This design was run with a modified .lib file in place of the original IHP SG13G2 PDK's. Gate delays, capacitances and power were changed (see the excerpt below), so these are not the results of the original IHP SG13G2. The PDK's .lef, .gds and wire RC files are unchanged.

===== config.mk =====
export PLATFORM = ihp-sg13g2
export DESIGN_NAME = tc_array
export DESIGN_NICKNAME = d
export VERILOG_FILES = /design/src/rtl/tc_array.sv
export SDC_FILE = /design/constraint.sdc
export NUM_CORES = 1
export LEC_CHECK = 0
export BUFFER_PORTS_ARGS = -buffer_cell sg13g2_buf_2
export CORE_MARGIN = 22
export CORE_UTILIZATION = 65
export CTS_CLUSTER_SIZE = 5
export DETAILED_ROUTE_END_ITERATION = 8
export LIB_FILES = /design/modified/sg13g2_stdcell_typ_1p20V_25C.lib
export PLACE_DENSITY = 0.92
export SETUP_SLACK_MARGIN = 0.1
export SLEW_MARGIN = 20
export SYNTH_ARGS = -nofsm -noshare
export SYNTH_HDL_FRONTEND = slang
export SYNTH_SLANG_ARGS = --single-unit

===== constraint.sdc =====
create_clock -name clk -period 4.5 [get_ports clk]
set_input_delay 0.225 -clock clk [delete_from_list [all_inputs] [get_ports clk]]
set_output_delay 0.225 -clock clk [all_outputs]
set_load 0.05 [all_outputs]

===== src/rtl/tc_array.sv =====
// tc_array: NUM_CH independent 32-bit timer/counter channels behind one
// word-addressed register window with byte-enabled writes and W1C status.
module tc_array #(
   parameter int NUM_CH = 2,
   parameter int ADDR_W = 6
) (
   input  logic              clk,
   input  logic              reset,
   input  logic [ADDR_W-1:0] Addr,
   input  logic              WE,
   input  logic [3:0]        byteen,
   input  logic [31:0]       Din,
   output logic [31:0]       Dout,
   output logic [NUM_CH-1:0] IRQ,
   output logic              IRQ_any
);
   typedef enum logic {IDLE, CNT} state_t;

   localparam logic [ADDR_W-1:0] GLOBAL_ADDR = ADDR_W'(4 * NUM_CH);

   logic [3:0]        ctrl_q   [NUM_CH];
   logic [31:0]       preset_q [NUM_CH];
   logic [31:0]       count_q  [NUM_CH];
   logic [NUM_CH-1:0] pending;

   function automatic logic [31:0] merge_bytes(input logic [31:0] old_val,
                                               input logic [31:0] new_val,
                                               input logic [3:0]  be);
      logic [31:0] res;
      res = old_val;
      for (int b = 0; b < 4; b++) begin
         if (be[b]) res[8*b +: 8] = new_val[8*b +: 8];
      end
      return res;
   endfunction

   for (genvar i = 0; i < NUM_CH; i++) begin : g_ch
      localparam logic [ADDR_W-1:0] A_CTRL   = ADDR_W'(4 * i);
      localparam logic [ADDR_W-1:0] A_PRESET = ADDR_W'(4 * i + 1);
      localparam logic [ADDR_W-1:0] A_STATUS = ADDR_W'(4 * i + 3);

      state_t      state, state_nxt;
      logic [3:0]  ctrl;
      logic [31:0] preset, count, count_nxt;
      logic        pend, fire, en_clr;
      logic        wr_ctrl, wr_preset, clr_status;

      assign wr_ctrl    = WE && (Addr == A_CTRL) && byteen[0];
      assign wr_preset  = WE && (Addr == A_PRESET);
      assign clr_status = WE && (Addr == A_STATUS) && byteen[0] && Din[0];

      always_comb begin
         state_nxt = state;
         count_nxt = count;
         fire      = 1'b0;
         en_clr    = 1'b0;
         case (state)
            IDLE: begin
               if (ctrl[0]) begin
                  count_nxt = preset;
                  state_nxt = CNT;
               end
            end
            CNT: begin
               if (!ctrl[0]) begin
                  state_nxt = IDLE;
               end else if (ctrl[2:1] == 2'b10) begin
                  count_nxt = count + 32'd1;
                  fire      = (count == 32'hFFFF_FFFF);
               end else if (count != 32'd0) begin
                  count_nxt = count - 32'd1;
               end else begin
                  fire = 1'b1;
                  if (ctrl[2:1] == 2'b01) begin
                     count_nxt = preset;
                  end else begin
                     en_clr    = 1'b1;
                     state_nxt = IDLE;
                  end
               end
            end
         endcase
      end

      always_ff @(posedge clk) begin
         if (reset) begin
            state <= IDLE;
            count <= '0;
         end else begin
            state <= state_nxt;
            count <= count_nxt;
         end
      end

      // Software CTRL writes override the one-shot EN clear; a hardware fire overrides W1C.
      always_ff @(posedge clk) begin
         if (reset) begin
            ctrl   <= '0;
            preset <= '0;
            pend   <= 1'b0;
         end else begin
            if (wr_ctrl) begin
               ctrl <= Din[3:0];
            end else if (en_clr) begin
               ctrl[0] <= 1'b0;
            end
            if (wr_preset) preset <= merge_bytes(preset, Din, byteen);
            if (fire) begin
               pend <= 1'b1;
            end else if (clr_status) begin
               pend <= 1'b0;
            end
         end
      end

      assign ctrl_q[i]   = ctrl;
      assign preset_q[i] = preset;
      assign count_q[i]  = count;
      assign pending[i]  = pend;
      assign IRQ[i]      = pend & ctrl[3];
   end

   assign IRQ_any = |IRQ;

   always_comb begin
      Dout = '0;
      for (int i = 0; i < NUM_CH; i++) begin
         if (Addr == ADDR_W'(4 * i))     Dout = {28'd0, ctrl_q[i]};
         if (Addr == ADDR_W'(4 * i + 1)) Dout = preset_q[i];
         if (Addr == ADDR_W'(4 * i + 2)) Dout = count_q[i];
         if (Addr == ADDR_W'(4 * i + 3)) Dout = {31'd0, pending[i]};
      end
      if (Addr == GLOBAL_ADDR) Dout = 32'(pending);
   end
endmodule


===== ihp-sg13g2_excerpts/config.mk =====
# From ihp-sg13g2/config.mk (excerpt)
# The design's config.mk overrides what is set with ?=.
export DONT_USE_CELLS += \
sg13g2_lgcp_1 \
sg13g2_sighold \
sg13g2_slgcp_1 \
sg13g2_dfrbp_2
export CORE_MARGIN ?= 17.5
export PLACE_DENSITY ?= 0.65
export MIN_ROUTING_LAYER    ?= Metal2
export MAX_ROUTING_LAYER    ?= Metal5

===== ihp-sg13g2_excerpts/tech.lef =====
# From ihp-sg13g2/lef/sg13g2_tech.lef (excerpt)
LAYER Metal1
  TYPE ROUTING ;
  DIRECTION HORIZONTAL ;
  PITCH 0.42 ;
  WIDTH 0.16 ;
END Metal1
LAYER Metal2
  TYPE ROUTING ;
  DIRECTION VERTICAL ;
  PITCH 0.48 ;
  WIDTH 0.20 ;
END Metal2
LAYER Metal3
  TYPE ROUTING ;
  DIRECTION HORIZONTAL ;
  PITCH 0.42 ;
  WIDTH 0.20 ;
END Metal3
LAYER Metal4
  TYPE ROUTING ;
  DIRECTION VERTICAL ;
  PITCH 0.48 ;
  WIDTH 0.20 ;
END Metal4
LAYER Metal5
  TYPE ROUTING ;
  DIRECTION HORIZONTAL ;
  PITCH 0.42 ;
  WIDTH 0.20 ;
END Metal5
# From ihp-sg13g2/lef/sg13g2_stdcell.lef (excerpt)
SITE CoreSite
  CLASS CORE ;
  SIZE 0.48 BY 3.78 ;
END CoreSite

===== ihp-sg13g2_excerpts/setRC.tcl =====
# From ihp-sg13g2/setRC.tcl (excerpt)
# Resistance in kohm and capacitance in pF, per um of wire. Final timing uses extracted values instead.
set_layer_rc -layer Metal2 -resistance 2.53519E-03 -capacitance 1.69121E-04
set_layer_rc -layer Metal3 -resistance 1.54329E-03 -capacitance 1.82832E-04
set_layer_rc -layer Metal4 -resistance 6.31424E-04 -capacitance 1.66454E-04
set_layer_rc -layer Metal5 -resistance 6.84051E-04 -capacitance 8.57431E-05
set_wire_rc -signal -resistance 2.07259E-03 -capacitance 1.73072E-04
set_wire_rc -clock -resistance 2.48603E-03 -capacitance 1.44812E-04

===== ihp-sg13g2_excerpts/modified/cells.lib =====
/* modified .lib: these are not the original PDK's values */
/* An excerpt, not the whole library; the values are the modified ones that the flow read. Cells:
   for some kinds of gate, the type with the most total area after synthesis of run 1. It also
   covers part of the worst setup path after layout of run 1. Delay tables are given for some arcs
   of that path, cut to the rows and columns near its slews and loads. Where several tables fit an
   arc's edges, the slowest sets its delay; tables that set no delay on this path are left out.
   Further tables are examples, with their first few index points only. Everything else is left out.
   */
/* /design/modified/sg13g2_stdcell_typ_1p20V_25C.lib (modified) */
library (sg13g2_stdcell_typ_1p20V_25C) {
  delay_model : table_lookup;
  capacitive_load_unit (1,pf);
  leakage_power_unit : "1pW";
  time_unit : "1ns";
  voltage_unit : "1V";
  nom_voltage : 1.2;
  power_lut_template (POWER_7x7ds1) {
    variable_1 : input_transition_time;
    variable_2 : total_output_net_capacitance;
  }
  lu_table_template (TIMING_DELAY_7x7ds1) {
    variable_1 : input_net_transition;
    variable_2 : total_output_net_capacitance;
  }
  power_lut_template (passive_POWER_7x1ds1) {
    variable_1 : input_transition_time;
  }
  cell (sg13g2_a21oi_1) {
    area : 9.072;
    cell_leakage_power : 112.187;
    pin (Y) {
      direction : "output";
      function : "!((A1*A2)+B1)";
      internal_power () {
        related_pin : "B1";
        rise_power (POWER_7x7ds1) {
          index_1 ("0.0186, 0.0966, 0.174");
          index_2 ("0.001, 0.0234");
          values ( \
            "0.00174178, 0.0020893", \
            "0.00169561, 0.00189601", \
            "0.00181521, 0.00183655" \
          );
        }
      }
    }
    pin (A1) {
      direction : "input";
      capacitance : 0.00434004;
    }
    pin (A2) {
      direction : "input";
      capacitance : 0.00439127;
    }
    pin (B1) {
      direction : "input";
      capacitance : 0.00414474;
    }
  }
  cell (sg13g2_a221oi_1) {
    area : 14.5152;
    pin (Y) {
      direction : "output";
      function : "!((A1*A2)+(B1*B2)+C1)";
      timing () {
        related_pin : "A2";
        timing_sense : negative_unate;
        timing_type : combinational;
        when : "(A1 * !B1 * !B2 * !C1)";
        cell_fall (TIMING_DELAY_7x7ds1) {
          index_1 ("0.3294, 0.6408");
          index_2 ("0.001, 0.0234");
          values ( \
            "0.224589, 0.429011", \
            "0.30208, 0.565226" \
          );
        }
      }
    }
    pin (A1) {
      direction : "input";
      capacitance : 0.00427183;
    }
    pin (A2) {
      direction : "input";
      capacitance : 0.00432356;
    }
    pin (B1) {
      direction : "input";
      capacitance : 0.00421132;
    }
    pin (B2) {
      direction : "input";
      capacitance : 0.00434965;
    }
    pin (C1) {
      direction : "input";
      capacitance : 0.0041125;
    }
  }
  cell (sg13g2_and2_1) {
    area : 9.072;
    cell_leakage_power : 181.645;
    pin (X) {
      direction : "output";
      function : "(A*B)";
      timing () {
        related_pin : "A";
        timing_sense : positive_unate;
        timing_type : combinational;
        cell_rise (TIMING_DELAY_7x7ds1) {
          index_1 ("0.0186, 0.0966, 0.174");
          index_2 ("0.001, 0.0234");
          values ( \
            "0.0749162, 0.152643", \
            "0.111291, 0.190117", \
            "0.13516, 0.21492" \
          );
        }
      }
    }
    pin (A) {
      direction : "input";
      capacitance : 0.00322905;
    }
    pin (B) {
      direction : "input";
      capacitance : 0.00322087;
    }
  }
  cell (sg13g2_buf_1) {
    area : 7.2576;
    cell_leakage_power : 184.229;
    pin (X) {
      direction : "output";
      function : "A";
      timing () {
        related_pin : "A";
        timing_sense : positive_unate;
        timing_type : combinational;
        cell_rise (TIMING_DELAY_7x7ds1) {
          index_1 ("0.0186, 0.0966, 0.174");
          index_2 ("0.001, 0.0234, 0.039");
          values ( \
            "0.0606351, 0.140684, 0.193847", \
            "0.101229, 0.182058, 0.235307", \
            "0.126621, 0.20835, 0.261498" \
          );
        }
      }
    }
    pin (A) {
      direction : "input";
      capacitance : 0.00321401;
    }
  }
  cell (sg13g2_dfrbpq_1) {
    area : 48.9888;
    cell_leakage_power : 428.833;
    pin (Q) {
      direction : "output";
      function : "IQ";
      timing () {
        related_pin : "CLK";
        timing_sense : non_unate;
        timing_type : rising_edge;
        cell_fall (TIMING_DELAY_7x7ds1) {
          index_1 ("0.0186, 0.0966");
          index_2 ("0.039, 0.0648, 0.108");
          values ( \
            "0.358285, 0.442263, 0.582786", \
            "0.413956, 0.49789, 0.638192" \
          );
        }
      }
    }
    pin (CLK) {
      direction : "input";
      capacitance : 0.00340671;
      internal_power () {
        rise_power (passive_POWER_7x1ds1) {
          index_1 ("0.0186, 0.0966, 0.174");
          values ( \
            "0.0124829, 0.0120464, 0.0120762" \
          );
        }
      }
    }
    pin (D) {
      direction : "input";
      capacitance : 0.00174613;
    }
    pin (RESET_B) {
      direction : "input";
      capacitance : 0.00625659;
    }
    ff (IQ,IQN) {
      clear : "RESET_B'";
      clocked_on : "CLK";
      next_state : "D";
    }
  }
  cell (sg13g2_inv_1) {
    area : 5.4432;
    cell_leakage_power : 54.1828;
    pin (Y) {
      direction : "output";
      function : "!(A)";
      timing () {
        related_pin : "A";
        timing_sense : negative_unate;
        timing_type : combinational;
        cell_rise (TIMING_DELAY_7x7ds1) {
          index_1 ("0.0186, 0.0966, 0.174");
          index_2 ("0.001, 0.0234, 0.039");
          values ( \
            "0.0201534, 0.083199, 0.125574", \
            "0.0390367, 0.124831, 0.168895", \
            "0.0484701, 0.157809, 0.207012" \
          );
        }
      }
    }
    pin (A) {
      direction : "input";
      capacitance : 0.0030395;
    }
  }
  cell (sg13g2_mux2_1) {
    area : 18.144;
    cell_leakage_power : 209.388;
    pin (X) {
      direction : "output";
      function : "(!S*A0)+(S*A1)";
      timing () {
        related_pin : "A0";
        timing_sense : positive_unate;
        timing_type : combinational;
        cell_rise (TIMING_DELAY_7x7ds1) {
          index_1 ("0.0186, 0.0966, 0.174");
          index_2 ("0.001, 0.0234, 0.039");
          values ( \
            "0.068431, 0.1296, 0.168049", \
            "0.0991918, 0.160649, 0.199182", \
            "0.120124, 0.182355, 0.221012" \
          );
        }
      }
    }
    pin (A0) {
      direction : "input";
      capacitance : 0.00333666;
    }
    pin (A1) {
      direction : "input";
      capacitance : 0.00346153;
    }
    pin (S) {
      direction : "input";
      capacitance : 0.00606037;
    }
  }
  cell (sg13g2_nand2_1) {
    area : 7.2576;
    cell_leakage_power : 147.867;
    pin (Y) {
      direction : "output";
      function : "!(A*B)";
      timing () {
        related_pin : "B";
        timing_sense : negative_unate;
        timing_type : combinational;
        cell_rise (TIMING_DELAY_7x7ds1) {
          index_1 ("0.3294, 0.6408, 1.263");
          index_2 ("0.0234, 0.039, 0.0648");
          values ( \
            "0.337974, 0.431685, 0.56217", \
            "0.458195, 0.584133, 0.753918", \
            "0.614021, 0.79443, 1.02444" \
          );
        }
      }
      internal_power () {
        related_pin : "B";
        rise_power (POWER_7x7ds1) {
          index_1 ("0.0186, 0.0966, 0.174");
          index_2 ("0.001, 0.0234");
          values ( \
            "0.00214833, 0.00231082", \
            "0.00198032, 0.00216089", \
            "0.00210844, 0.00209298" \
          );
        }
      }
    }
    pin (A) {
      direction : "input";
      capacitance : 0.00297251;
    }
    pin (B) {
      direction : "input";
      capacitance : 0.00306746;
    }
  }
  cell (sg13g2_nand4_1) {
    area : 10.8864;
    pin (Y) {
      direction : "output";
      function : "!(A*B*C*D)";
      timing () {
        related_pin : "D";
        timing_sense : negative_unate;
        timing_type : combinational;
        cell_fall (TIMING_DELAY_7x7ds1) {
          index_1 ("0.174, 0.3294, 0.6408, 1.263");
          index_2 ("0.039, 0.0648, 0.108");
          values ( \
            "0.664064, 0.972428, 1.48779", \
            "0.730462, 1.0411, 1.55701", \
            "0.847554, 1.17151, 1.69424", \
            "1.04222, 1.39633, 1.94846" \
          );
        }
      }
    }
    pin (A) {
      direction : "input";
      capacitance : 0.00295716;
    }
    pin (B) {
      direction : "input";
      capacitance : 0.00310065;
    }
    pin (C) {
      direction : "input";
      capacitance : 0.00311994;
    }
    pin (D) {
      direction : "input";
      capacitance : 0.00308932;
    }
  }
  cell (sg13g2_nor4_1) {
    area : 10.8864;
    cell_leakage_power : 101.757;
    pin (Y) {
      direction : "output";
      function : "!(A+B+C+D)";
    }
    pin (A) {
      direction : "input";
      capacitance : 0.00373344;
    }
    pin (B) {
      direction : "input";
      capacitance : 0.00375375;
    }
    pin (C) {
      direction : "input";
      capacitance : 0.00371541;
    }
    pin (D) {
      direction : "input";
      capacitance : 0.00354074;
    }
  }
  cell (sg13g2_nor4_2) {
    area : 21.7728;
    pin (Y) {
      direction : "output";
      function : "!(A+B+C+D)";
      timing () {
        related_pin : "C";
        timing_sense : negative_unate;
        timing_type : combinational;
        cell_rise (TIMING_DELAY_7x7ds1) {
          index_1 ("0.0966, 0.174, 0.3294, 0.6408");
          index_2 ("0.001, 0.0468");
          values ( \
            "0.175051, 0.596796", \
            "0.199242, 0.633714", \
            "0.233939, 0.708519", \
            "0.279891, 0.843925" \
          );
        }
      }
    }
    pin (A) {
      direction : "input";
      capacitance : 0.0071986;
    }
    pin (B) {
      direction : "input";
      capacitance : 0.00714645;
    }
    pin (C) {
      direction : "input";
      capacitance : 0.00709007;
    }
    pin (D) {
      direction : "input";
      capacitance : 0.00691746;
    }
  }
  cell (sg13g2_o21ai_1) {
    area : 9.072;
    cell_leakage_power : 205.157;
    pin (Y) {
      direction : "output";
      function : "!((A1+A2)*B1)";
      timing () {
        related_pin : "A1";
        timing_sense : negative_unate;
        timing_type : combinational;
        cell_rise (TIMING_DELAY_7x7ds1) {
          index_1 ("0.0186, 0.0966");
          index_2 ("0.001, 0.0234");
          values ( \
            "0.0588205, 0.196792", \
            "0.0839065, 0.225308" \
          );
        }
      }
    }
    pin (A1) {
      direction : "input";
      capacitance : 0.00370871;
    }
    pin (A2) {
      direction : "input";
      capacitance : 0.00367466;
    }
    pin (B1) {
      direction : "input";
      capacitance : 0.00353059;
    }
  }
  cell (sg13g2_or3_1) {
    area : 12.7008;
    cell_leakage_power : 113.388;
    pin (X) {
      direction : "output";
      function : "(A+B+C)";
    }
    pin (A) {
      direction : "input";
      capacitance : 0.00368381;
    }
    pin (B) {
      direction : "input";
      capacitance : 0.00358923;
    }
    pin (C) {
      direction : "input";
      capacitance : 0.00341237;
    }
  }
  cell (sg13g2_or4_1) {
    area : 14.5152;
    pin (X) {
      direction : "output";
      function : "(A+B+C+D)";
      timing () {
        related_pin : "D";
        timing_sense : positive_unate;
        timing_type : combinational;
        cell_fall (TIMING_DELAY_7x7ds1) {
          index_1 ("0.0966, 0.174, 0.3294, 0.6408");
          index_2 ("0.001, 0.0234, 0.039, 0.0648");
          values ( \
            "0.246532, 0.375405, 0.436849, 0.52898", \
            "0.282011, 0.411474, 0.473369, 0.565693", \
            "0.338575, 0.470365, 0.532685, 0.625902", \
            "0.42103, 0.559101, 0.62188, 0.714289" \
          );
        }
      }
    }
    pin (A) {
      direction : "input";
      capacitance : 0.00367475;
    }
    pin (B) {
      direction : "input";
      capacitance : 0.00354595;
    }
    pin (C) {
      direction : "input";
      capacitance : 0.00349943;
    }
    pin (D) {
      direction : "input";
      capacitance : 0.00338285;
    }
  }
  cell (sg13g2_tiehi) {
    area : 7.2576;
    cell_leakage_power : 56.9048;
    pin (L_HI) {
      direction : "output";
      function : "1";
    }
  }
  cell (sg13g2_xnor2_1) {
    area : 14.5152;
    cell_leakage_power : 358.371;
    pin (Y) {
      direction : "output";
      function : "!(A^B)";
      timing () {
        related_pin : "A";
        timing_sense : non_unate;
        timing_type : combinational;
        cell_rise (TIMING_DELAY_7x7ds1) {
          index_1 ("0.0186, 0.0966");
          index_2 ("0.001, 0.0234");
          values ( \
            "0.0582038, 0.199464", \
            "0.0876734, 0.233884" \
          );
        }
      }
    }
    pin (A) {
      direction : "input";
      capacitance : 0.00550935;
    }
    pin (B) {
      direction : "input";
      capacitance : 0.00498654;
    }
  }
}

(results with the modified .lib)
# ---- Word-level counts from Yosys, hierarchy flattened
# Cells that the tools add are included.
dict set report word_totals {
  reg_bits 140
  in_bits 45
  out_inout_bits 35
  wordCells 135
}
dict set report classes {
  addsub 4
  n_eq_ne 20
  muxes 59
  n_bitwise 4
  n_reduce_logical 30
}
# operator n
set ops {}
lappend ops {{$mux 32} 18}
lappend ops {{$pmux 32 s2} 2}
lappend ops {{$add 32x1->32 const B} 2}
lappend ops {{$eq 32x32->1 const B} 2}
lappend ops {{$reduce_bool 32->1} 2}
lappend ops {{$sub 32x1->32 const B} 2}
lappend ops {{$mux 1} 36}
lappend ops {{$eq 6x3->1 const B} 4}
lappend ops {{$reduce_and 2->1} 8}
lappend ops {{$eq 6x2->1 const B} 2}
lappend ops {{$logic_and 1x1->1} 12}
lappend ops {{$ne 4x1->1 const B} 2}
lappend ops {{$reduce_bool 2->1} 4}
lappend ops {{$eq 6x1->1 const B} 1}
lappend ops {{$eq 6x4->1 const B} 1}
lappend ops {{$logic_not 6->1} 1}
lappend ops {{$reduce_and 3->1} 2}
lappend ops {{$eq 2x1->1 const B} 2}
lappend ops {{$eq 2x2->1 const B} 2}
lappend ops {{$mux 4} 1}
lappend ops {{$ne 2x1->1 const B} 2}
lappend ops {{$ne 2x2->1 const B} 2}
lappend ops {{$pmux 1 s2} 2}
lappend ops {{$and 1x1->1} 2}
lappend ops {{other kinds (2)} 3}

# ---- Longest topological paths before layout
# Gate-level depths: netlist of run 1.
dict set report depth {
  word_depth 10
  depth_mapped 11
  ltp_nobuf 8
}

# ---- Worst setup path after synthesis of run 1
# Ideal clock, no wire load.
dict set report synth_path {
  kind {reg2reg}
  startpoint {reg g_ch[1].count[0]}
  endpoint {reg g_ch[1].count[29]}
  setup_time_ns 0.238
  t_arrival_ns 2.342
  required_time_ns 4.262
  slack_ns 1.920
  path_stages_with_launch 11
  path_buffers 4
  synth_period_minus_slack_ns 2.580
  cell_sequence {dfrbpq_1 -> buf_8 -> or4_1 -> buf_4 -> or4_1 -> nor4_2 -> nand2b_1 -> buf_8 -> buf_16 -> a221oi_1 -> a221oi_1}
}
dict set report synth_between {
  elab_chain_len 5
  word_cells_on_any_way 9
  classes_between {add/sub (2); eq/ne (1); mux (4); reduce/logical (2)}
}
# item line_no
set synth_rtl {}
lappend synth_rtl {{from (decl)} 44} ;# logic [31:0] preset, count, count_nxt;
lappend synth_rtl {{from (signal assigned)} 91} ;# count <= count_nxt;
lappend synth_rtl {{$sub 32x1->32 or $reduce_bool 32->1 (tied branches)} {71, 70}}
lappend synth_rtl {{$mux 32} 70} ;# end else if (count != 32'd0) begin
lappend synth_rtl {{$mux 32} 67} ;# end else if (ctrl[2:1] == 2'b10) begin
lappend synth_rtl {{$mux 32} 65} ;# if (!ctrl[0]) begin
lappend synth_rtl {{$pmux 32 s2} 57} ;# case (state)
# Parallel ways exist; a longest one is shown, timed or not. The select of a mux whose other input is x is not followed.
# A chain may end at the register's enable or synchronous reset.

# ---- Final worst setup path of run 1
dict set report layout_path {
  startpoint {reg g_ch[1].count[3]}
  endpoint {reg g_ch[1].count[29]}
}
# Same word-level chain as after synthesis.

# ---- The excerpt's cells in the synthesized netlist of run 1
# cell n area_um2
set synth_cells_by_type {}
lappend synth_cells_by_type {dfrbpq_1 140 6858.4}
lappend synth_cells_by_type {nand2_1 230 1669.2}
lappend synth_cells_by_type {a21oi_1 131 1188.4}
lappend synth_cells_by_type {o21ai_1 101 916.3}
lappend synth_cells_by_type {buf_1 100 725.8}
lappend synth_cells_by_type {a221oi_1 35 508.0}
lappend synth_cells_by_type {nor4_1 44 479.0}
lappend synth_cells_by_type {nand4_1 39 424.6}
lappend synth_cells_by_type {mux2_1 22 399.2}
lappend synth_cells_by_type {and2_1 41 372.0}
lappend synth_cells_by_type {inv_1 50 272.2}
lappend synth_cells_by_type {nor4_2 11 239.5}
lappend synth_cells_by_type {xnor2_1 12 174.2}
lappend synth_cells_by_type {or3_1 12 152.4}
lappend synth_cells_by_type {or4_1 9 130.6}
lappend synth_cells_by_type {tiehi 1 7.3}
lappend synth_cells_by_type {{types not in the excerpt (18)} 466 4817.8}
lappend synth_cells_by_type {total 1444 19334.9}

# ---- Cell delays on the worst setup path of the routed design of run 1
# With extracted wires. A load is pins plus wire; the timer also models wire resistance, so a delay can differ from the table's value at that load.
dict set report layout_launch {
  kind {reg2reg}
  launch_clk_at_ns 0.5442
}
# cell pins edge_in_out input_wire_delay_ns in_slew_ns fanout load_cap_pF arc_delay_ns
set layout_arcs {}
lappend layout_arcs {dfrbpq_1 CLK->Q rise->fall 0.0000 0.0341 8 0.0451 0.3886}
lappend layout_arcs {or4_1 D->X fall->fall 0.0010 0.2101 5 0.0314 0.4566}
lappend layout_arcs {nor4_2 C->Y fall->rise 0.0007 0.1906 4 0.0197 0.3817}
lappend layout_arcs {nand4_1 D->Y rise->fall 0.0001 0.3579 6 0.0415 0.7707}
lappend layout_arcs {nand2_1 B->Y fall->rise 0.0004 0.7278 6 0.0442 0.6495}
lappend layout_arcs {a221oi_1 A2->Y rise->fall 0.0007 0.5018 1 0.0057 0.3174}
lappend layout_arcs {a221oi_1 B2->Y fall->rise 0.0000 0.2427 1 0.0038 0.3017}
dict set report layout_path_end {
  t_arrival_ns 3.8133
  required_time_ns 4.7870
  slack_ns 0.9737
}

(results with the modified .lib)
==> qor.yml, run 1 <==
global_routing:
  grt_overflow_total: 0
  grt_pass1_wl_microns: 81200
  grt_pass1_vias: 11600
  grtUsageTotal_pct: 14.8
  grt_max_degree: 17
  antenna_found_initial: 0
setup_path:
  cp_max_fo: 8
  critPathTopFamily: "simple AND/OR/NAND/NOR gates"
  cp_slowest_cell: "nand4_1"
  slowest_delay_ps: 770
  cpMostUsedCell: "a221oi_1"
  crit_type: "reg -> reg"
  crit_chain: "or4_1 > nor4_2 > nand4_1 > nand2_1 > a221oi_1 > a221oi_1"
  cp.arrival_ps: 3810
  critPathRequiredTime_ps: 4790
  crit_path_end_kind: "flip-flop"
  cp-start-kind: "flip-flop"
  path_buf_inv: 0
final_layout:
  nNetsFinal: 1763
  syn2layout_area_growth_pct: 17.3
  antennaDiodeCount: 0
  multi_input_area_sq_um: 10800
  design_area_sq_um: 22700
  regArea_sq_um: 6860
  drive_above_1_share_pct: 9.14
  fill_cells: 1227
clock_tree:
  htreeDepth: 5
  clk_pin_slew_ps: 30
  clock-sinks: 140
  clock-root-buffer: "buf_8"
  clk_latency_ps: 550
  cts_made_buffers: 49
  tritoncts: "built"
  cts_buffer_depth: 3
floorplan:
  die_h_microns: 216
  taps: 0
  io_pins: 80
  core-area_sq_um: 29300
  die_w_microns: 216
  initial_core_util_pct: 66.0
  rows: 45
  dieArea_sq_um: 46900
place:
  hpwl_microns: 40300
  place_area_sq_um: 20600
  post-place-ws_ps: 1210
  gp_congestion: 0.607
  io_buffers: 79
sta:
  slew_viol_final: 0
  hold_slack_ps: 16.1
  fanout_violations: 1
  max_slew.worst_pin.slew_ps: 795
  clock.fmax_ghz: 0.284
  rsz0062_at_grt: "no"
  min_period_over_period_pct: 78.4
  period_minus_slack_ps: 3530
  fin_ws_ps: 974
  fin_skew_ps: 11.0
  hold_viol: 0
  tns_ps: 0
  relSlewSlack_pct: 68.3
  setup_viol: 0
hold_path:
  holdCritPathClass: "in -> reg"
pwr:
  p_per_area_nw_per_um2: 173
  p_leak_nw: 645
  vdd_ir_drop_max_mv: 5.73
detailed_routing:
  dr_wl_metal3_microns: 22000
  antenna_left: 0
  vias: 12500
  vias_per_cell: 7.26
  first_pass_iters: 5
  wl_metal4_microns: 7760
  drt_iter0_drc: 1482
  drcViolationCount: 0
  wire_per_inst_microns: 30.8
  metal2_length_microns: 23100
  wirelength_microns: 53300
yosys:
  synth.avg_cell_area_sq_um: 13.4
  syn_inst: 1444
  ys_warn_count: 1
  seq_area_frac_synth_pct: 35.5
  ys_ff_latch: 140
  synthFlopType: "dfrbpq_1"
  synth_top_area_share_pct: 35.5
  synth_top_area_cell: "dfrbpq_1"
  yosysUniqueCellTypes: 34
  netlist_area_sq_um: 19300
  synthTopCellsByCount: "nand2_1, dfrbpq_1, a21oi_1, o21ai_1, buf_1"
  yosysMostFrequentCell: "nand2_1"
  synth_area_leaders: "dfrbpq_1, nand2_1, a21oi_1"
flow_run:
  cap_violations: 0
outcome:
  run_status: "finished with violations"
  violations: "max-fanout violations"
## final timing paths
check,startpoint,end,slack [ps],depth (start not counted)
max,g_ch[1].count[3],g_ch[1].count[29],970,6
min,Din[16],g_ch[1].preset[16],20,3
max reg2reg,g_ch[1].count[3],g_ch[1].count[29],970,6
min reg2reg,g_ch[1].preset[22],g_ch[1].count[22],520,2
## tightest hold or removal path: cells and delay by family
kind                   cells  cell delay [ps]
and+or+nand+nor            1               70
buffers and inverters      1               90
AOI/OAI and AO/OA          1              110
## layer usage
layer | up-vias | GRT usage (%) | part of all wire, %
Metal1 | 5707 | - | -
Metal2 | 5669 | 37.0 | 43
Metal3 | 1105 | 21.5 | 41
Metal4 | 67 | 2.65 | 15
Metal5 | - | 0 | 0.80
## logic make-up after synthesis
logic type	count (synthesis)	share of synthesized area, %
multiplexers	22	2.06
AO/OA/AOI/OAI	374	19.8
AND/OR/NAND/NOR	682	32.5
buffers and inverters	208	8.85
flip-flops	140	35.5
other	1	0.0375
XOR/XNOR	17	1.28
## where the power goes
part           internal (mW)  switching [mW]
sequential              1.90         0.00213
clock                   1.32           0.581
combinational         0.0428          0.0773
total                   3.27           0.661
## cells in the final DEF (no fill, tap or decap), drive strengths merged
master       instances
a21o                27
a21oi              131
a221oi              35
a22oi               80
and2                41
and3                21
and4                15
buf                274
dfrbpq             140
dlygate4sd3         29
inv                 50
mux2                22
nand2              230
nand2b              16
nand3               86
nand3b              12
nand4               39
nor2                62
nor2b               15
nor3                56
nor4                55
o21ai              101
or2                 13
or3                 12
or4                  9
tiehi              140
xnor2               12
xor2                 5
## metrics by stage
| step | util (%) | std cells | total power, mW |
|---|---|---|---|
| floorplan | - | 1583 | 1.98 |
| global placement | 70.3 | 1638 | 2.02 |
| detailed placement | 70.3 | 1638 | 2.02 |
| global route | 77.4 | 1728 | 4.00 |
| finish | 77.4 | 1728 | 3.93 |
| CTS | 77.4 | 1728 | 3.91 |
## cell type report
cell class                      instances  area share, %
Clock buffer                           61           7.11
Multi-Input combinational cell       1095           47.4
Sequential cell                       140           30.2
Tie cell                              140           4.48
Inverter                               50           1.20
Timing Repair Buffer                  242           9.53
## state kept, by name, indices dropped and copies added (netlist names)
signal / flops
g_ch.state: 2
g_ch.ctrl: 8
g_ch.count: 64
g_ch.preset: 64
g_ch.pend: 2
## what timing repair did
item                                   CTS  global route
endpoints found under the hold margin   52             0
setup buffers                            0             0
hold buffers                            29             0
resized for setup                        0             0
Power figures use the tool's default switching activity.
==> run 2: changes to the inputs <==
--- a/config.mk
+++ b/config.mk
@@ -7,11 +7,11 @@
 export LEC_CHECK = 0
 export BUFFER_PORTS_ARGS = -buffer_cell sg13g2_buf_2
 export CORE_MARGIN = 22
-export CORE_UTILIZATION = 65
+export CORE_UTILIZATION = 56
 export CTS_CLUSTER_SIZE = 5
 export DETAILED_ROUTE_END_ITERATION = 8
 export LIB_FILES = /design/modified/sg13g2_stdcell_typ_1p20V_25C.lib
-export PLACE_DENSITY = 0.92
+export PLACE_DENSITY = 0.85
 export SETUP_SLACK_MARGIN = 0.1
 export SLEW_MARGIN = 20
 export SYNTH_ARGS = -nofsm -noshare
==> constraint.sdc (replaced) <==
create_clock -name clk -period 3.2 [get_ports clk]
set_input_delay 0.16 -clock clk [delete_from_list [all_inputs] [get_ports clk]]
set_output_delay 0.16 -clock clk [all_outputs]
set_load 0.05 [all_outputs]
(results with the modified .lib)
==> qor.yml, run 2 (synthesis gave the netlist of run 1 again) <==
outcome:
  run_status: "finished with violations"  # unchanged
  violations: "max-fanout violations"  # unchanged
hold_path:
  hold_start: "reset"  # was Din[16]
  hold_path_depth: 2  # was 3
  holdCritPathClass: "in -> reg"  # unchanged
global_routing:
  grt_overflow_total: 0  # unchanged
  grtUsageTotal_pct: 13.3  # was 14.8%
  grt_max_degree: 17  # unchanged
  antenna_found_initial: 0  # unchanged
  grt_pass1_wl_microns: 80800  # was 81200 microns
  grt_pass1_vias: 11800  # was 11600
detailed_routing:
  vias_per_cell: 7.04  # was 7.26
  antenna_left: 0  # unchanged
  vias: 12600  # was 12500
  wirelength_microns: 53300  # about the same
  drcViolationCount: 0  # unchanged
  drt_iter0_drc: 1272  # was 1482
  wire_per_inst_microns: 29.8  # was 30.8 microns
  first_pass_iters: 5  # unchanged
final_layout:
  design_area_sq_um: 23200  # was 22700 sq um
  nNetsFinal: 1824  # was 1763
  drive_above_1_share_pct: 9.50  # was 9.14%
  antennaDiodeCount: 0  # unchanged
  fill_cells: 1638  # was 1227
  layout_commonest_cell: "nand2_1"  # unchanged
  utilization_pct: 69.0  # was 77.4%
  syn2layout_area_growth_pct: 20.0  # was 17.3%
  final_cell_mix: "nand2_1, buf_1, dfrbpq_1, tiehi, a21oi_1"  # was nand2_1, dfrbpq_1, tiehi
  reg_top3: "g_ch.count: 64 flops, g_ch.preset: 64 flops, g_ch.ctrl: 8 flops"  # unchanged
clock_tree:
  clk_latency_ps: 560  # was 550 ps
  htreeDepth: 5  # unchanged
  cts_made_buffers: 49  # unchanged
  tritoncts: "built"  # unchanged
  cts_buffer_depth: 3  # unchanged
  clock-sinks: 140  # unchanged
  clock-root-buffer: "buf_8"  # unchanged
  clk_pin_slew_ps: 40  # was 30 ps
sta:
  max_slew.worst_pin.slew_ps: 698  # was 795 ps
  min_period_over_period_pct: 92.7  # was 78.4%
  slew_viol_final: 0  # unchanged
  relSlewSlack_pct: 72.2  # was 68.3%
  hold_slack_ps: 70.0  # was 16.1 ps
  period_minus_slack_ps: 2970  # was 3530 ps
  clock.fmax_ghz: 0.337  # was 0.284 GHz
  tns_ps: 0  # unchanged
  fanout_violations: 1  # unchanged
  fin_skew_ps: 23.3  # was 11.0 ps
  rsz0062_at_grt: "yes"  # was no
  setup_viol: 0  # unchanged
  hold_viol: 0  # unchanged
floorplan:
  core-area_sq_um: 33600  # was 29300 sq um
  die_h_microns: 230  # was 216 microns
  dieArea_sq_um: 52800  # was 46900 sq um
  taps: 0  # unchanged
  die_w_microns: 230  # was 216 microns
  rows: 48  # was 45
  initial_core_util_pct: 57.5  # was 66.0%
  io_pins: 80  # unchanged
setup_path:
  crit_path_end_kind: "flip-flop"  # unchanged
  cp-start-kind: "flip-flop"  # unchanged
  crit_type: "reg -> reg"  # unchanged
  reg2reg_slack_ps: 230  # was 970 ps
  cp.arrival_ps: 3280  # was 3810 ps
  reg2reg_depth: 9  # was 6
  cp-startpoint: "g_ch[0].count[18]"  # was g_ch[1].count[3]
  critPathRequiredTime_ps: 3520  # was 4790 ps
  cp_max_fo: 8  # unchanged
  r2r-start: "g_ch[0].count[18]"  # was g_ch[1].count[3]
pwr:
  vdd_ir_drop_max_mv: 6.20  # was 5.73 mV
  p_per_area_nw_per_um2: 238  # was 173 nW/um^2
  p_leak_nw: 874  # was 645 nW
place:
  io_buffers: 79  # unchanged
  hpwl_microns: 40600  # was 40300 microns
  place_area_sq_um: 21000  # was 20600 sq um
  gp_congestion: 0.578  # was 0.607
flow_run:
  cap_violations: 0  # unchanged
==> run 2: cell types whose count changed in the layout (fill, tap and decap cells not counted) <==
cell           change
nor2_1             -1
dlygate4sd3_1      +3
buf_2              +8
nor2_2             +1
buf_4              +2
buf_8              +1
buf_1             +47
==> run 2: worst paths after layout <==
| path | end |
|---|---|
| min reg2reg | g_ch[1].count[22] |
| min | g_ch[0].state |
| max | g_ch[0].count[0] |
| max reg2reg | g_ch[0].count[0] |
==> run 2: power by group <==
group / internal, mW / switching (mW) / total, mW
sequential: 2.68 / 0.00261 / 2.68
combinational: 0.0640 / 0.108 / 0.172
clock: 1.86 / 0.822 / 2.68
total: 4.60 / 0.933 / 5.53
==> run 2: what timing repair did <==
| item | CTS | global route |
|---|---|---|
| pin swaps | 1 | 3 |
| resized for setup | 0 | 1 |
| setup endpoints to repair | 1 | 47 |
| cloned | 0 | 0 |
| hold endpoints to repair | 72 | 0 |
| setup buffers | 0 | 4 |
| hold buffers | 32 | 0 |
==> run 2: layer usage <==
metal	GRT usage [%]	wire length [microns]
Metal4	1.61	6590
Metal3	20.2	22400
Metal2	33.1	24000
Metal5	0.133	351
==> run 2: worst max-delay path, cell delays in order, from the launching register on <==
cell and delay [ps]:
dfrbpq_1 390, nor4_2 440, nand3_1 250, buf_2 210, nor4_2 310, nand2b_1 290, buf_1 230, buf_1 250
or4_1 210, nand3_1 150
==> run 2: layout make-up <==
| type | instances | area [sq um] | area share [%] |
|---|---|---|---|
| multi-input combinational | 1095 | 10800 | 46.4 |
| clock buffer | 61 | 1610 | 6.95 |
| inverter | 50 | 272 | 1.17 |
| sequential | 140 | 6860 | 29.6 |
| tie | 140 | 1020 | 4.38 |
| timing repair buffer | 303 | 2680 | 11.5 |
==> run 2: metrics by stage <==
stage	instances	power, mW	worst slack, ps
detailed placement	1692	2.84	177
global placement	1692	2.84	242
CTS	1785	5.52	131
finish	1789	5.53	234
global route	1789	5.63	29.6
floorplan	1583	2.79	620
==> run 3: changes to the inputs <==
--- a/config.mk
+++ b/config.mk
@@ -5,13 +5,14 @@
 export SDC_FILE = /design/constraint.sdc
 export NUM_CORES = 1
 export LEC_CHECK = 0
-export BUFFER_PORTS_ARGS = -buffer_cell sg13g2_buf_2
 export CORE_MARGIN = 22
-export CORE_UTILIZATION = 56
+export CORE_UTILIZATION = 58
+export CTS_BUF_LIST = sg13g2_buf_16
 export CTS_CLUSTER_SIZE = 5
 export DETAILED_ROUTE_END_ITERATION = 8
+export DONT_BUFFER_PORTS = 1
 export LIB_FILES = /design/modified/sg13g2_stdcell_typ_1p20V_25C.lib
-export PLACE_DENSITY = 0.85
+export PLACE_DENSITY = 0.84
 export SETUP_SLACK_MARGIN = 0.1
 export SLEW_MARGIN = 20
 export SYNTH_ARGS = -nofsm -noshare
(results with the modified .lib)
==> qor.yml, run 3 (synthesis gave the netlist of run 1 again) <==
clock_tree:
  cts_made_buffers: 49  # unchanged
  clk_pin_slew_ps: 30  # was 40 ps
  cts_buffer_depth: 3  # unchanged
  htreeDepth: 5  # unchanged
  clock-root-buffer: "buf_16"  # was buf_8
  tritoncts: "built"  # unchanged
  clk_latency_ps: 410  # was 560 ps
  clock-sinks: 140  # unchanged
final_layout:
  fill_cells: 1426  # was 1638
  nNetsFinal: 1786  # was 1824
  final_cell_mix: "nand2_1, buf_1, dfrbpq_1, tiehi, a21oi_1"  # unchanged
  syn2layout_area_growth_pct: 24.0  # was 20.0%
  antennaDiodeCount: 0  # unchanged
  layout_commonest_cell: "nand2_1"  # unchanged
  drive_above_1_share_pct: 4.80  # was 9.50%
  reg_top3: "g_ch.count: 64 flops, g_ch.preset: 64 flops, g_ch.ctrl: 8 flops"  # unchanged
  multi_input_area_sq_um: 10800  # about the same
  regArea_sq_um: 6860  # unchanged
detailed_routing:
  drcViolationCount: 0  # unchanged
  wire_per_inst_microns: 31.7  # was 29.8 microns
  first_pass_iters: 5  # unchanged
  vias_per_cell: 7.32  # was 7.04
  wirelength_microns: 55500  # was 53300 microns
  drt_iter0_drc: 1393  # was 1272
  antenna_left: 0  # unchanged
  vias: 12800  # was 12600
pwr:
  vdd_ir_drop_max_mv: 5.37  # was 6.20 mV
  power_mw: 6.43  # was 5.53 mW
  p_per_area_nw_per_um2: 268  # was 238 nW/um^2
  p_leak_nw: 861  # was 874 nW
outcome:
  run_status: "finished with violations"  # unchanged
  violations: "negative hold slack, max-fanout violations"  # was max-fanout violations
sta:
  min_period_over_period_pct: 96.7  # was 92.7%
  setup_viol: 0  # unchanged
  rsz0062_at_grt: "yes"  # unchanged
  relSlewSlack_pct: 69.3  # was 72.2%
  hold_slack_ps: -82.0  # was 70.0 ps
  tns_ps: 0  # unchanged
  period_minus_slack_ps: 3100  # was 2970 ps
  clock.fmax_ghz: 0.323  # was 0.337 GHz
  fin_skew_ps: 5.81  # was 23.3 ps
  fanout_violations: 1  # unchanged
  max_slew.worst_pin.slew_ps: 769  # was 698 ps
  slew_viol_final: 0  # unchanged
  hold_viol: 25  # was 0
floorplan:
  initial_core_util_pct: 58.4  # was 57.5%
  die_w_microns: 227  # was 230 microns
  io_pins: 80  # unchanged
  rows: 48  # unchanged
  core-area_sq_um: 33100  # was 33600 sq um
  taps: 0  # unchanged
  dieArea_sq_um: 51300  # was 52800 sq um
  die_h_microns: 227  # was 230 microns
setup_path:
  cp-start-kind: "flip-flop"  # unchanged
  cp-startpoint: "g_ch[1].count[31]"  # was g_ch[0].count[18]
  critPathTopFamily: "simple AND/OR/NAND/NOR gates"  # unchanged
  slowest_delay_ps: 440  # about the same
  crit_type: "reg -> reg"  # unchanged
  cp_slowest_cell: "nor4_1"  # was nor4_2
  cp.arrival_ps: 3270  # was 3280 ps
  cp_max_fo: 7  # was 8
  path_buf_inv: 2  # was 3
  crit_path_end_kind: "flip-flop"  # unchanged
  crit_chain: "nor4_1 > nand4_1 > buf_2 > buf_1 > nor3_2 > nor2_1 > a221oi_1 > a21oi_1"  # was nor4_2 > nand3_1 > buf_2 > nor4_2 > nand2b_1 > buf_1 > buf_1 > or4_1 > nand3_1
  critPathRequiredTime_ps: 3380  # was 3520 ps
  r2r-start: "g_ch[1].count[31]"  # was g_ch[0].count[18]
global_routing:
  grt_pass1_vias: 11700  # was 11800
  grtUsageTotal_pct: 14.0  # was 13.3%
  grt_overflow_total: 0  # unchanged
  antenna_found_initial: 0  # unchanged
  grt_pass1_wl_microns: 83300  # was 80800 microns
  grt_max_degree: 107  # was 17
place:
  io_buffers: 0  # was 79
  gp_congestion: 0.589  # was 0.578
  hpwl_microns: 39400  # was 40600 microns
hold_path:
  holdCritPathClass: "in -> reg"  # unchanged
  hold_start: "reset"  # unchanged
flow_run:
  cap_violations: 0  # unchanged
==> run 3: cell types whose count changed in the layout (fill, tap and decap cells not counted) <==
cell / previous run / this run
buf_2: 99 / 14
dlygate4sd3_1: 32 / 90
buf_8: 34 / 0
buf_16: 16 / 49
buf_1: 181 / 160
inv_1: 50 / 62
buf_4: 2 / 1
nor2_1: 60 / 61
nor2_2: 2 / 1
nor3_1: 50 / 49
nor3_2: 6 / 7
nor4_1: 44 / 43
nor4_2: 11 / 12
==> run 3: worst reg2reg max path: cells and delay by family (launching register included) <==
kind,cells,stage delay [ps]
AND/OR/NAND/NOR,4,1560
flip-flops,1,370
buffers and inverters,2,360
AO/OA/AOI/OAI,2,570
==> run 3: path summary, 6_finish.rpt <==
kind	slack, ps	depth (start not counted)	endpoint
worst max-delay path	100	8	g_ch[1].count[10]
worst min-delay path	-80	1	g_ch[1].count[25]
worst max register to register	100	8	g_ch[1].count[10]
worst min register to register	510	2	g_ch[1].count[22]
==> run 3: repair_timing <==
action                     4_1_cts  5_1_grt
gates resized for setup          0        2
hold endpoints to repair       105        6
setup buffers                    0        9
setup endpoints to repair        0       25
hold buffers                    89        1
==> run 3: final cells by class <==
class | instances | area share [%]
multi-input combinational | 1095 | 44.9
inverter | 50 | 1.13
timing repair buffer | 265 | 11.6
clock buffer | 49 | 9.27
tie | 140 | 4.24
clock inverter | 12 | 0.272
sequential | 140 | 28.6
==> run 3: metrics by stage <==
stage	instance area (sq um)	utilization, %	worst slack (ps)	hold slack [ps]	cells
floorplan	20300	-	620	347	1583
CTS	23900	72.2	139	-114	1741
global route	24000	72.5	16.3	-56.1	1751
detailed placement	20100	60.8	244	310	1591
finish	24000	72.5	105	-82.0	1751
global placement	20100	60.8	252	303	1591
==> run 3: power breakdown <==
group | switching, mW | internal [mW]
Clock | 0.998 | 2.63
Sequential | 0.00282 | 2.68
Combinational | 0.0787 | 0.0408
==> run 3: metal layers <==
| layer | GRT usage [%] | vias up | wire length, microns |
|---|---|---|---|
| Metal5 | 0 | - | 170 |
| Metal4 | 2.31 | 34 | 8320 |
| Metal3 | 20.4 | 1219 | 23300 |
| Metal2 | 35.4 | 5812 | 23700 |
| Metal1 | - | 5749 | - |
